<file path="src/rtl/if_fetch_unit.sv">
// IF-stage front half: program counter, instruction-memory address and IF/ID register.
// Handles redirects, hazard stalls and parks on misaligned or out-of-range fetches.
module if_fetch_unit #(
    parameter logic [31:0] RESET_PC  = 32'h0000_0000,
    parameter int unsigned MEM_BYTES = 64,
    parameter logic [31:0] NOP_WORD  = 32'h0000_0000,
    parameter int unsigned CNT_W     = 16
) (
    input  logic             clk,
    input  logic             rst_n,
    input  logic             stall,
    input  logic             redirect,
    input  logic [31:0]      redirect_pc,
    input  logic [31:0]      ins_out,
    output logic [31:0]      ins_address,
    output logic [31:0]      if_id_instr,
    output logic [31:0]      if_id_pc_plus4,
    output logic             if_id_valid,
    output logic             fetch_fault,
    output logic [CNT_W-1:0] fetch_count
);

    localparam logic [31:0]      LAST_PC = 32'(MEM_BYTES - 4);
    localparam logic [CNT_W-1:0] CNT_MAX = {CNT_W{1'b1}};
    localparam logic [CNT_W-1:0] CNT_ONE = {{(CNT_W-1){1'b0}}, 1'b1};

    function automatic logic pc_is_bad(input logic [31:0] pc);
        return (pc[1:0] != 2'b00) || (pc > LAST_PC);
    endfunction

    logic [31:0]      pc_q,    pc_d;
    logic [31:0]      instr_q, instr_d;
    logic [31:0]      pc4_q,   pc4_d;
    logic             valid_q, valid_d;
    logic             fault_q, fault_d;
    logic [CNT_W-1:0] cnt_q,   cnt_d;
    logic             bad_pc_s;

    // Next-state selection: redirect beats stall, stall beats a bad PC.
    always_comb begin
        pc_d     = pc_q;
        instr_d  = instr_q;
        pc4_d    = pc4_q;
        valid_d  = valid_q;
        fault_d  = fault_q;
        cnt_d    = cnt_q;
        bad_pc_s = pc_is_bad(pc_q);
        if (redirect) begin
            pc_d    = redirect_pc;
            instr_d = NOP_WORD;
            valid_d = 1'b0;
            fault_d = 1'b0;
        end else if (stall) begin
            pc_d = pc_q;
        end else if (bad_pc_s) begin
            instr_d = NOP_WORD;
            valid_d = 1'b0;
            fault_d = 1'b1;
        end else begin
            instr_d = ins_out;
            pc4_d   = pc_q + 32'd4;
            valid_d = 1'b1;
            pc_d    = pc_q + 32'd4;
            if (cnt_q != CNT_MAX) begin
                cnt_d = cnt_q + CNT_ONE;
            end else begin
                cnt_d = cnt_q;
            end
        end
    end

    // State registers with asynchronous reset to the idle, empty pipeline.
    always_ff @(posedge clk or negedge rst_n) begin
        if (!rst_n) begin
            pc_q    <= RESET_PC;
            instr_q <= NOP_WORD;
            pc4_q   <= 32'h0000_0000;
            valid_q <= 1'b0;
            fault_q <= 1'b0;
            cnt_q   <= {CNT_W{1'b0}};
        end else begin
            pc_q    <= pc_d;
            instr_q <= instr_d;
            pc4_q   <= pc4_d;
            valid_q <= valid_d;
            fault_q <= fault_d;
            cnt_q   <= cnt_d;
        end
    end

    assign ins_address    = pc_q;
    assign if_id_instr    = instr_q;
    assign if_id_pc_plus4 = pc4_q;
    assign if_id_valid    = valid_q;
    assign fetch_fault    = fault_q;
    assign fetch_count    = cnt_q;

endmodule
</file>
<file path="config.mk">
export PLATFORM = asap7
export DESIGN_NAME = if_fetch_unit
export DESIGN_NICKNAME = d
export VERILOG_FILES = /design/src/rtl/if_fetch_unit.sv
export SDC_FILE = /design/constraint.sdc
export NUM_CORES = 1
export LEC_CHECK = 0
export BUFFER_PORTS_ARGS = -buffer_cell BUFx4_ASAP7_75t_R
export CORE_MARGIN = 1
export CORE_UTILIZATION = 35
export CORNER = BC
export CTS_BUF_LIST = BUFx8_ASAP7_75t_R BUFx16f_ASAP7_75t_R
export DETAILED_ROUTE_END_ITERATION = 10
export GPL_TIMING_DRIVEN = 0
export MAX_ROUTING_LAYER = M5
export PLACE_DENSITY = 0.68
export SLEW_MARGIN = 20
export SYNTH_ARGS = -nofsm -noshare
export SYNTH_HDL_FRONTEND = slang
export SYNTH_SLANG_ARGS = --single-unit
export TNS_END_PERCENT = 30
</file>
<file path="constraint.sdc">
# times in ps, capacitances in fF
create_clock -name clk -period 480 [get_ports clk]
set_clock_uncertainty 5 [all_clocks]
set_input_delay 72 -clock clk [delete_from_list [all_inputs] [get_ports clk]]
set_output_delay 72 -clock clk [all_outputs]
set_load 10 [all_outputs]
</file>
**Yosys cells after proc, flatten, opt, wreduce, memory -nomap -nowiden**

Index checks and enable logic that the tools add are counted.

- Register bits after elaboration: 114
- Bits of input ports: 68
- Output and inout bits: 114
- Logic and storage cells: 34

- $add $sub $neg: 2
- $lt $le $gt $ge: 1
- Eq/ne operators: 3
- Multiplexer cells: 12
- Bitwise gates (word level): 3
- Reductions and logical operators: 7

Operators by type and width:

| operator | number |
|---|---|
| two-way mux 32 bit | 6 |
| adder 32 x 3 -> 32 bit, second input constant | 1 |
| greater-than comparator 32 x 6 -> 1 bit, second input constant | 1 |
| adder 16 x 1 -> 16 bit, second input constant | 1 |
| != test 16 bit, second input constant | 1 |
| two-way mux 1 bit | 6 |
| AND reduction 2 bit | 2 |
| AND reduction 4 bit | 1 |
| nonzero test 2 bit | 2 |
| NOT 1 bit | 3 |
| AND reduction 3 bit | 1 |
| != test 2 x 1 -> 1 bit, second input constant | 1 |
| != test 2 bit, second input constant | 1 |
| logical OR 1 bit | 1 |

**Depth between registers and ports, before layout**

Gate-level depths: netlist (run 1).

- Word-level depth: 5
- Mapped depth: 7
- Gate-level depth less buffers: 5

**Least setup slack after synthesis (run 1)**

No wires, ideal clock.

- Path type: input-to-reg
- From: input port redirect
- To: register pc_q[4] (netlist: ins_address[4])
- Setup time: 14.9 ps
- Data arrival time: 210.8 ps
- Data required time: 460.1 ps
- Setup slack: 249.4 ps
- Stages: 7
- Buffers on the path: 2
- Cells stage by stage: BUFx2 INVx2 AND5x2 AND3x2 BUFx6f AND3x1 AO221x2

- Word-level cells in the longest chain between the ends: 2
- Elaborated cells between the ends (all ways): 4
- Those cells by class: eq/ne (2); mux (1); reduce/logical (1)

RTL lines:

| item | line | text |
|---|---|---|
| from (decl) | 12 | `input logic redirect,` |
| != test 2 bit (no source line) / != test 2 x 1 -> 1 bit (equally long branches) | n/a |  |
| AND reduction 2 bit (no source line) | n/a |  |
| to (signal assigned) | 82 | `pc_q <= pc_d;` |
| to (decl) | 31 | `logic [31:0] pc_q, pc_d;` |

Several ways; a longest one is shown, not always the timed one.
A chain may end at the register's enable or synchronous reset.

**Worst setup path in the final report (run 1)**

- From: register pc_q[2] (netlist: ins_address[2])
- To: output port ins_address[2]

RTL lines:

| item | line | text |
|---|---|---|
| to (decl) | 15 | `output logic [31:0] ins_address,` |

No word-level cell between the ends.

==> metrics.csv, run 1 <==
stage;metric;value;unit
run_status;outcome;complete, no violations;
sta;setup_viol;0;
worst_setup_path;worst-path-stages;2;
worst_setup_path;worst-path-max-fanout;6;
clock_network;cts_tree;done;
sta;fin_tns_setup;0;ps
worst_setup_path;slowest_stage;DFFASRHQNx1;
finish;diodes;0;
global_routing;grt_max_degree;115;
place;place.gp.congestion;0.584;
worst_setup_path;cp-start-kind;flop;
clock_network;clock_latency;58;ps
worst_setup_path;crit_family;flip-flops;
drt;dr_wl_m3;707;um
sta;whs;7.41;ps
synthesis;synth_area_leader_cell;DFFASRHQNx1;
sta;setup_ws;239;ps
min_path;hold_path_class;primary input to async pin;
synthesis;yosysTopAreaCellShare;0.601;
drt;antenna_left;0;
power;peakVddDrop;3.08;mV
floorplanning;rows;52;
worst_setup_path;timing.rr.start;fetch_count[0];
worst_setup_path;crit_path_end;ins_address[2];
global_routing;first_global_vias;5044;
drt;drt-total-wl;1.62;mm
global_routing;gr-total-overflow;0;
clock_network;htreeDepth;4;
worst_setup_path;required;403;ps
finish;post_route_cells_drive_above_1_share;0.373;
worst_setup_path;path_cells;INVx1, BUFx4;
synthesis;avgSynthCellArea;0.156;um2
global_routing;grtUsageTotal;0.0991;
worst_setup_path;rrSetupSlack;240;ps
job;drv_cap;0;
worst_setup_path;end_kind;primary output;
synthesis;ys_ff_latch;114;
finish;multi_input_area;21.6;um2
clock_network;cts_made_buffers;17;
worst_setup_path;path_class;flop to primary output;
worst_setup_path;worstPathArrival;164;ps
finish;area.sequential;43.2;um2
synthesis;synth_xor_area_frac;0.0321;
clock_network;cts_resized;0;
drt;drt_pre_antenna_iters;4;
synthesis;ys_seq_area_frac;0.601;
clock_network;clkSlewWorstSetupHoldPaths;9;ps
finish;area_growth_syn_to_layout;46.6;%
clock_network;cts-root-buf;BUFx8;
place;place_ws;231;ps
drt;m2Wirelength;593;um
floorplanning;io_pins;182;
synthesis;yosys.area_share.simple;0.158;
sta;finalHoldViolations;0;
sta;rsz0062_at_grt;no;
clock_network;clk_path_buf_depth;2;
synthesis;synthesis.area;71.9;um2
synthesis;synth_compound_area_frac;0.110;
sta;fmax;4150;MHz
place;hpwlAfterDp;1.21;mm
power;powerDensity;8450;nW/um2
sta;slew_violations;0;
worst_setup_path;timing.rr.end;fetch_count[9];
floorplanning;die-width;16.3;um
synthesis;synth_cells;460;
global_routing;grt_pass1_wl;2.56;mm
floorplanning;die_area;267;um2
floorplanning;start_util;0.359;
sta;min_period;241;ps
worst_setup_path;worst-path-buf-inv;2;
synthesis;synth_cell_types;31;
floorplanning;core;200;um2
clock_network;post-cts-setup-buffers;0;
clock_network;ctsHoldBuffers;0;
drt;wl_per_cell;1.82;um
floorplanning;die_h;16.3;um
drt;drc;0;
sta;slew_headroom;0.750;
worst_setup_path;r2r_cells;6;
worst_setup_path;cp-startpoint;ins_address[2];
power;p_leak;54.5;nW
place;io_buffers;180;
finish;final_nets;842;
drt;vias;5208;
finish;fillers;1075;
drt;drt-vias-per-instance;5.85;
synthesis;yosys-top-cells-area;DFFASRHQNx1 (60%), INVx1 (7.1%), AO32x1 (5.4%);
synthesis;ys_warn_count;1;
clock_network;cts_sinks;114;
drt;wl_m4;193;um
worst_setup_path;max_stage_delay;54;ps
synthesis;synth_comb_area_leader;simple AND/OR/NAND/NOR gates;
sta;post-route-period-util;0.502;
drt;first_iter_violations;129;
synthesis;synthAdderAreaFrac;0;
sta;worst-slew-pin-transition;80.1;ps
==> cell usage in the layout (no fill, tap or decap) <==
master       synthesis  final
AND2x2              36     36
AND3x1               4      4
AND3x2               1      1
AND4x1               6      6
AND5x2               4      4
AO21x1              35     35
AO221x1              1      1
AO221x2              1      1
AO22x1               1      1
AO32x1              33     33
AOI21x1              1      1
BUFx16f              0     18
BUFx2               19     19
BUFx3                2      2
BUFx4                0    180
BUFx6f               2      2
BUFx8                0      3
DFFASRHQNx1        114    114
INVx1              117    119
INVx2                1      5
INVx3                0      3
INVx4                0      2
INVx5                0      1
NAND2x1              2      2
NAND3x1              1      1
NAND3x2              1      1
NOR2x1              32     32
OA21x2               3      3
OAI21x1              1      1
OR2x2                2      2
OR3x1               13     13
OR4x1                9      9
OR5x1                3      3
TIEHIx1              1    114
XNOR2x1              4      4
XNOR2x2              9      9
XOR2x2               1      1
==> worst min path at each step <==
stage,end,cells past startpoint
2_1_floorplan,fetch_count[15],1
3_3_place_gp,fetch_count[15],1
3_5_place_dp,fetch_count[15],1
4_1_cts,ins_address[21],2
5_1_grt,fetch_count[11],1
6_report,fetch_count[7],1
==> kinds of logic (layout without fill, tap and decap cells) <==
logic type / after synthesis / count (layout)
other cells: 1 / 114
compound gates: 76 / 76
simple gates: 114 / 114
buf+inv: 141 / 354
xor+xnor: 14 / 14
flops: 114 / 114
==> per-stage QoR <==
stage	total power, mW	utilization	instances	cell area, um2
finish	0.890	0.526	890	105
global route	0.916	0.526	890	105
CTS	0.895	0.523	888	105
detailed placement	0.368	0.491	857	98.2
global placement	0.368	0.491	857	98.2
floorplan	0.318	-	573	76.8
==> state kept, by name (all words and copies together), names as in the netlist <==
signal	flops
fetch_fault	1
if_id_valid	1
ins_address	32
if_id_instr	32
fetch_count	16
if_id_pc_plus4	32
==> routing by layer <==
metal	track usage	share of wire	up-vias
M2	0.163	0.37	2784
M7	-	0	-
M4	0.0433	0.12	124
M3	0.136	0.44	327
M1	-	-	1973
M6	-	0	0
M5	0.0360	0.075	0
==> power breakdown <==
part / internal, mW / total [mW] / leakage, nW / switching [mW]
clock network: 0.345 / 0.524 / 6.20 / 0.179
logic: 0.0489 / 0.121 / 36.4 / 0.0724
registers: 0.234 / 0.244 / 12.0 / 0.0104
total: 0.628 / 0.890 / 54.5 / 0.262
==> cell usage after synthesis <==
master and n:
INVx1 117, DFFASRHQNx1 114, AND2x2 36, AO21x1 35, AO32x1 33, NOR2x1 32, BUFx2 19, OR3x1 13
OR4x1 9, XNOR2x2 9, AND4x1 6, AND3x1 4, AND5x2 4, XNOR2x1 4, OA21x2 3, OR5x1 3
BUFx3 2, BUFx6f 2, NAND2x1 2, OR2x2 2, AND3x2 1, AO221x1 1, AO221x2 1, AO22x1 1
AOI21x1 1, INVx2 1, NAND3x1 1, NAND3x2 1, OAI21x1 1, TIEHIx1 1, XOR2x2 1
==> final cells by class <==
class | instances | area share
flip-flops and latches | 114 | 0.410
plain buffers | 23 | 0.0176
well taps | 104 | 0.0288
clock buffers | 19 | 0.0537
repair buffers | 182 | 0.181
clock inverters | 12 | 0.00775
multi-input cells | 204 | 0.205
tie cells | 114 | 0.0473
inverters | 118 | 0.0491
Power figures use the tool's default switching activity.
==> run 2: changes to the inputs <==
==> constraint.sdc (replaced) <==
# times in ps, capacitances in fF
create_clock -name clk -period 230 [get_ports clk]
set_clock_uncertainty 5 [all_clocks]
set_input_delay 34.5 -clock clk [delete_from_list [all_inputs] [get_ports clk]]
set_output_delay 34.5 -clock clk [all_outputs]
set_load 10 [all_outputs]
==> metrics.csv, run 2 (same netlist as run 1, synthesis figures left out) <==
stage;metric;value;unit;change
sta;finalHoldViolations;0;;unchanged
sta;fin_tns_setup;0;ps;unchanged
min_path;worstHoldStart;ins_out[9];;
power;peakVddDrop;6.44;mV;+110%
finish;diodes;0;;unchanged
worst_setup_path;path_class;flop to flop;;
worst_setup_path;timing.rr.end;fetch_count[9];;
power;p_total;1.90;mW;+110%
finish;utilization;0.567;;+0.0406
drt;top_layer;M5;;
finish;final_common_cell;BUFx4;;
drt;vias;5722;;+9.9%
sta;fmax;4490;MHz;
clock_network;cts_sinks;114;;unchanged
clock_network;clk_path_buf_depth;2;;unchanged
sta;min_period;223;ps;
min_path;min_to;if_id_instr[9];;
drt;drt-total-wl;1.72;mm;+6.5%
worst_setup_path;timing.rr.start;fetch_count[3];;
floorplanning;die_h;16.3;um;unchanged
drt;dr_wl_m3;807;um;+14%
clock_network;clock_latency;58;ps;about the same
floorplanning;die-width;16.3;um;unchanged
worst_setup_path;rrSetupSlack;7;ps;-232 ps
clock_network;cts_tree;done;;
run_status;outcome;complete, no violations;;
place;place.gp.congestion;0.584;;unchanged
floorplanning;rows;52;;unchanged
sta;setup_viol;0;;unchanged
worst_setup_path;cp-start-kind;flop;;
sta;slew_headroom;0.608;;-0.142
drt;wl_per_cell;1.72;um;-5.1%
power;powerDensity;16700;nW/um2;+98%
clock_network;cts-root-buf;BUFx8;;
clock_network;cts_made_buffers;17;;unchanged
worst_setup_path;r2r_cells;6;;unchanged
drt;drt-vias-per-instance;5.73;;-2.1%
drt;first_iter_violations;113;;-12%
finish;final_nets;951;;+13%
power;p_leak;59.7;nW;+9.5%
place;io_buffers;180;;unchanged
drt;drc;0;;unchanged
floorplanning;io_pins;182;;unchanged
job;drv_cap;0;;unchanged
clock_network;htreeDepth;4;;unchanged
min_path;holdPathStages;3;;
global_routing;grt_max_degree;115;;unchanged
worst_setup_path;worstPathArrival;259;ps;+95 ps
sta;slew_violations;0;;unchanged
drt;m2Wirelength;626;um;+5.6%
clock_network;clkSlewWorstSetupHoldPaths;9;ps;about the same
worst_setup_path;worst-path-max-fanout;10;;+4
sta;post-route-period-util;0.968;;
sta;worst-slew-pin-transition;126;ps;+45.4 ps
global_routing;gr-total-overflow;0;;unchanged
place;hpwlAfterDp;1.21;mm;unchanged
floorplanning;die_area;267;um2;unchanged
drt;drt_pre_antenna_iters;3;;-1
finish;fillers;1015;;-5.6%
worst_setup_path;end_kind;flop;;
finish;layout_common_cells;BUFx4 (180), BUFx2 (124), INVx1 (119);;
global_routing;first_global_vias;5507;;+9.2%
finish;area_growth_syn_to_layout;57.9;%;
drt;wl_m4;180;um;-6.7%
min_path;hold_path_class;primary input to flop;;
finish;post_route_cells_drive_above_1_share;0.450;;+0.0775
floorplanning;start_util;0.359;;unchanged
global_routing;grt_pass1_wl;2.67;mm;+4.5%
sta;rsz0062_at_grt;no;;
drt;antenna_left;0;;unchanged
global_routing;grtUsageTotal;0.103;;+0.00392
floorplanning;core;200;um2;unchanged
worst_setup_path;required;267;ps;-136 ps
==> run 2: cell types whose count changed in the layout (fill, tap and decap cells not counted), sizes merged <==
cell,before,now
BUF,224,333
==> run 2: power by group <==
group          internal, mW  leakage, nW  switching (mW)
registers             0.488         12.0          0.0219
clock network         0.720         6.20           0.374
logic                 0.132         41.5           0.162
total                  1.34         59.7           0.558
==> run 2: how the worst max path moves through the flow <==
stage | from | end | depth (start not counted)
3_3_place_gp | fetch_count[0] | fetch_count[10] | 6
2_1_floorplan | fetch_count[0] | fetch_count[10] | 6
6_report | fetch_count[3] | fetch_count[9] | 6
5_1_grt | fetch_count[3] | fetch_count[9] | 6
3_5_place_dp | fetch_count[0] | fetch_count[9] | 6
4_1_cts | fetch_count[2] | fetch_count[9] | 6
==> run 2: critical path: stages (launching register included) <==
cell and delay (ps):
DFFASRHQNx1 44, OR5x1 47, OR3x2 34, NOR2x1 15, BUFx3 23, OR3x1 16, XNOR2x2 21
==> run 2: cell type report <==
cell class / count / area (um2) / share of cell area
sequential: 114 / 43.2 / 0.381
buffer: 23 / 1.85 / 0.0163
tie: 114 / 4.99 / 0.0440
inverter: 118 / 5.18 / 0.0456
clock buffer: 19 / 5.66 / 0.0499
tap: 104 / 3.03 / 0.0267
multi-input combinational: 204 / 21.7 / 0.191
clock inverter: 12 / 0.816 / 0.00720
timing repair buffer: 291 / 27.0 / 0.238
==> run 2: per-layer routing <==
| layer | vias up | GRT usage |
|---|---|---|
| M7 | - | - |
| M1 | 2190 | - |
| M5 | 0 | 0.0329 |
| M6 | 0 | - |
| M3 | 343 | 0.151 |
| M4 | 116 | 0.0403 |
| M2 | 3073 | 0.166 |
==> run 2: through the flow <==
step | cell area, um2 | std cells | setup slack [ps] | hold WS [ps]
2_1_floorplan | 76.8 | 573 | 12.2 | 12.6
3_3_place_gp | 98.2 | 857 | -6.52 | 39.4
3_5_place_dp | 98.2 | 857 | -7.14 | 39.8
4_1_cts | 111 | 972 | 0.332 | 0.155
5_1_grt | 113 | 999 | 0.874 | 0.00996
6_report | 113 | 999 | 7.25 | 2.15
==> run 2: what timing repair did <==
action                     CTS  global route
resized for setup            0             2
setup endpoints to repair    9            10
hold buffers                83            22
hold endpoints to repair    60            43
setup buffers                1             3
pin swaps                    1             2
==> run 3: changes to the inputs <==
--- a/config.mk
+++ b/config.mk
@@ -6,6 +6,7 @@
 export NUM_CORES = 1
 export LEC_CHECK = 0
 export BUFFER_PORTS_ARGS = -buffer_cell BUFx4_ASAP7_75t_R
+export CORE_ASPECT_RATIO = 0.7
 export CORE_MARGIN = 1
 export CORE_UTILIZATION = 35
 export CORNER = BC
==> metrics.csv, run 3 (same netlist as run 1, synthesis figures left out) <==
stage;metric;value;unit;change
run_status;outcome;complete, no violations;;
place;place_ws;-6.02;ps;+1.12 ps
finish;final_nets;963;;+1.3%
clock_network;cts-root-buf;BUFx8;;
floorplanning;die_h;14.0;um;-14%
clock_network;clkSlewWorstSetupHoldPaths;9;ps;about the same
floorplanning;die_area;268;um2;+0.34%
sta;min_period;221;ps;-1.73 ps
finish;final_common_cell;BUFx4;;
drt;drc;0;;unchanged
place;hpwlAfterDp;1.24;mm;+2.1%
power;peakVddDrop;7.27;mV;+13%
finish;post_route_cells_drive_above_1_share;0.457;;+0.00718
global_routing;first_global_vias;5655;;+2.7%
worst_setup_path;cp-start-kind;flop;;
worst_setup_path;end_kind;flop;;
clock_network;clock_latency;60;ps;+2 ps
finish;layout_common_cells;BUFx4 (180), BUFx2 (138), INVx1 (118);;
sta;setup_viol;0;;unchanged
finish;utilization;0.562;;-0.00473
clock_network;clk_path_buf_depth;2;;unchanged
sta;post-route-period-util;0.961;;-0.00750
floorplanning;die-width;19.1;um;+17%
clock_network;cts_made_buffers;17;;unchanged
sta;slew_headroom;0.703;;+0.0949
place;io_buffers;180;;unchanged
job;drv_cap;0;;unchanged
drt;drt_pre_antenna_iters;4;;+1
worst_setup_path;worst-path-max-fanout;10;;unchanged
drt;wl_per_cell;1.79;um;+4.1%
floorplanning;core;203;um2;+1.3%
sta;rsz0062_at_grt;no;;
power;p_total;1.93;mW;+1.7%
worst_setup_path;required;270;ps;+3 ps
floorplanning;rows;44;;-15%
global_routing;grt_max_degree;115;;unchanged
sta;fin_tns_setup;0;ps;unchanged
min_path;hold_path_class;primary input to async pin;;
power;p_leak;60.3;nW;+1.0%
floorplanning;start_util;0.355;;-0.00454
drt;drt-vias-per-instance;5.84;;+1.9%
worst_setup_path;path_class;flop to flop;;
worst_setup_path;worstPathArrival;261;ps;+2 ps
sta;fmax;4520;MHz;+0.78%
finish;area_growth_syn_to_layout;58.6;%;
global_routing;grtUsageTotal;0.108;;+0.00461
floorplanning;io_pins;182;;unchanged
drt;antenna_left;0;;unchanged
drt;drt-total-wl;1.78;mm;+3.4%
sta;setup_ws;8.97;ps;+1.73 ps
drt;first_iter_violations;166;;+47%
global_routing;grt_pass1_wl;2.78;mm;+3.8%
sta;worst-slew-pin-transition;95.2;ps;-30.4 ps
finish;diodes;0;;unchanged
place;place.gp.congestion;0.580;;-0.57%
clock_network;cts_sinks;114;;unchanged
sta;finalHoldViolations;0;;unchanged
global_routing;gr-total-overflow;0;;unchanged
drt;vias;5797;;+1.3%
power;powerDensity;16900;nW/um2;+1.3%
clock_network;htreeDepth;4;;unchanged
clock_network;cts_tree;done;;
sta;slew_violations;0;;unchanged
run 3: cell types whose count changed in the layout (fill, tap and decap cells not counted), moves of 2 or more:
cell,before,now
BUFx8,3,6
INVx4,2,0
INVx3,3,1
BUFx3,6,4
BUFx2,124,138
run 3: metrics by stage:
step                std cells  hold WS [ps]  instance area [um2]
floorplan                 573          12.6                 76.8
global placement          841          39.5                 97.7
detailed placement        841          39.3                 97.7
CTS                       982        0.0212                  113
global route              993         0.576                  114
finish                    993         0.159                  114
run 3: what timing repair did:
action / in CTS / in global routing
setup buffers: 1 / 1
pin swaps: 1 / 1
hold buffers: 111 / 8
gates cloned: 0 / 0
endpoints found under the setup margin: 9 / 11
hold endpoints to repair: 62 / 16
resized for setup: 0 / 2
run 3: path summary, 6_finish.rpt:
check,from,to,slack [ps],depth (start not counted)
setup / recovery,ins_address[6],ins_address[4],9,6
hold / removal,rst_n,fetch_count[5],0.2,3
setup reg to reg,ins_address[6],ins_address[4],9,6
hold reg to reg,fetch_count[15],fetch_count[15],39,1
max in group asynchronous,rst_n,if_id_instr[19],179,3
min in group clk,redirect_pc[26],ins_address[26],3,3
run 3: where the power goes:
part,leakage (nW),switching [mW],internal [mW]
combinational,42.0,0.163,0.135
sequential,12.0,0.0224,0.488
clock,6.36,0.352,0.770
run 3: routing by layer:
metal	vias up	track usage	part of all wire	routed length [um]
M7	-	-	0	0
M6	0	-	0	0
M4	110	0.0437	0.11	199
M1	2214	-	-	-
M3	413	0.156	0.46	818
M5	0	0.0302	0.047	83
M2	3060	0.178	0.38	680
run 3: critical path, stage by stage, from the launching register on:
cell         delay (ps)
DFFASRHQNx1          52
AND4x1               27
AND5x2               39
AND3x4               28
BUFx6f               16
AND3x1               21
AO221x2              17
run 3: final cells by class:
cell class,count,area (um2)
tap,88,2.57
fill,947,88.8
multi-input combinational,204,21.7
sequential,114,43.2
timing repair buffer,303,27.9
inverter,118,5.18
buffer,23,1.85
clock inverter,7,0.408
clock buffer,22,6.18
tie,114,4.99
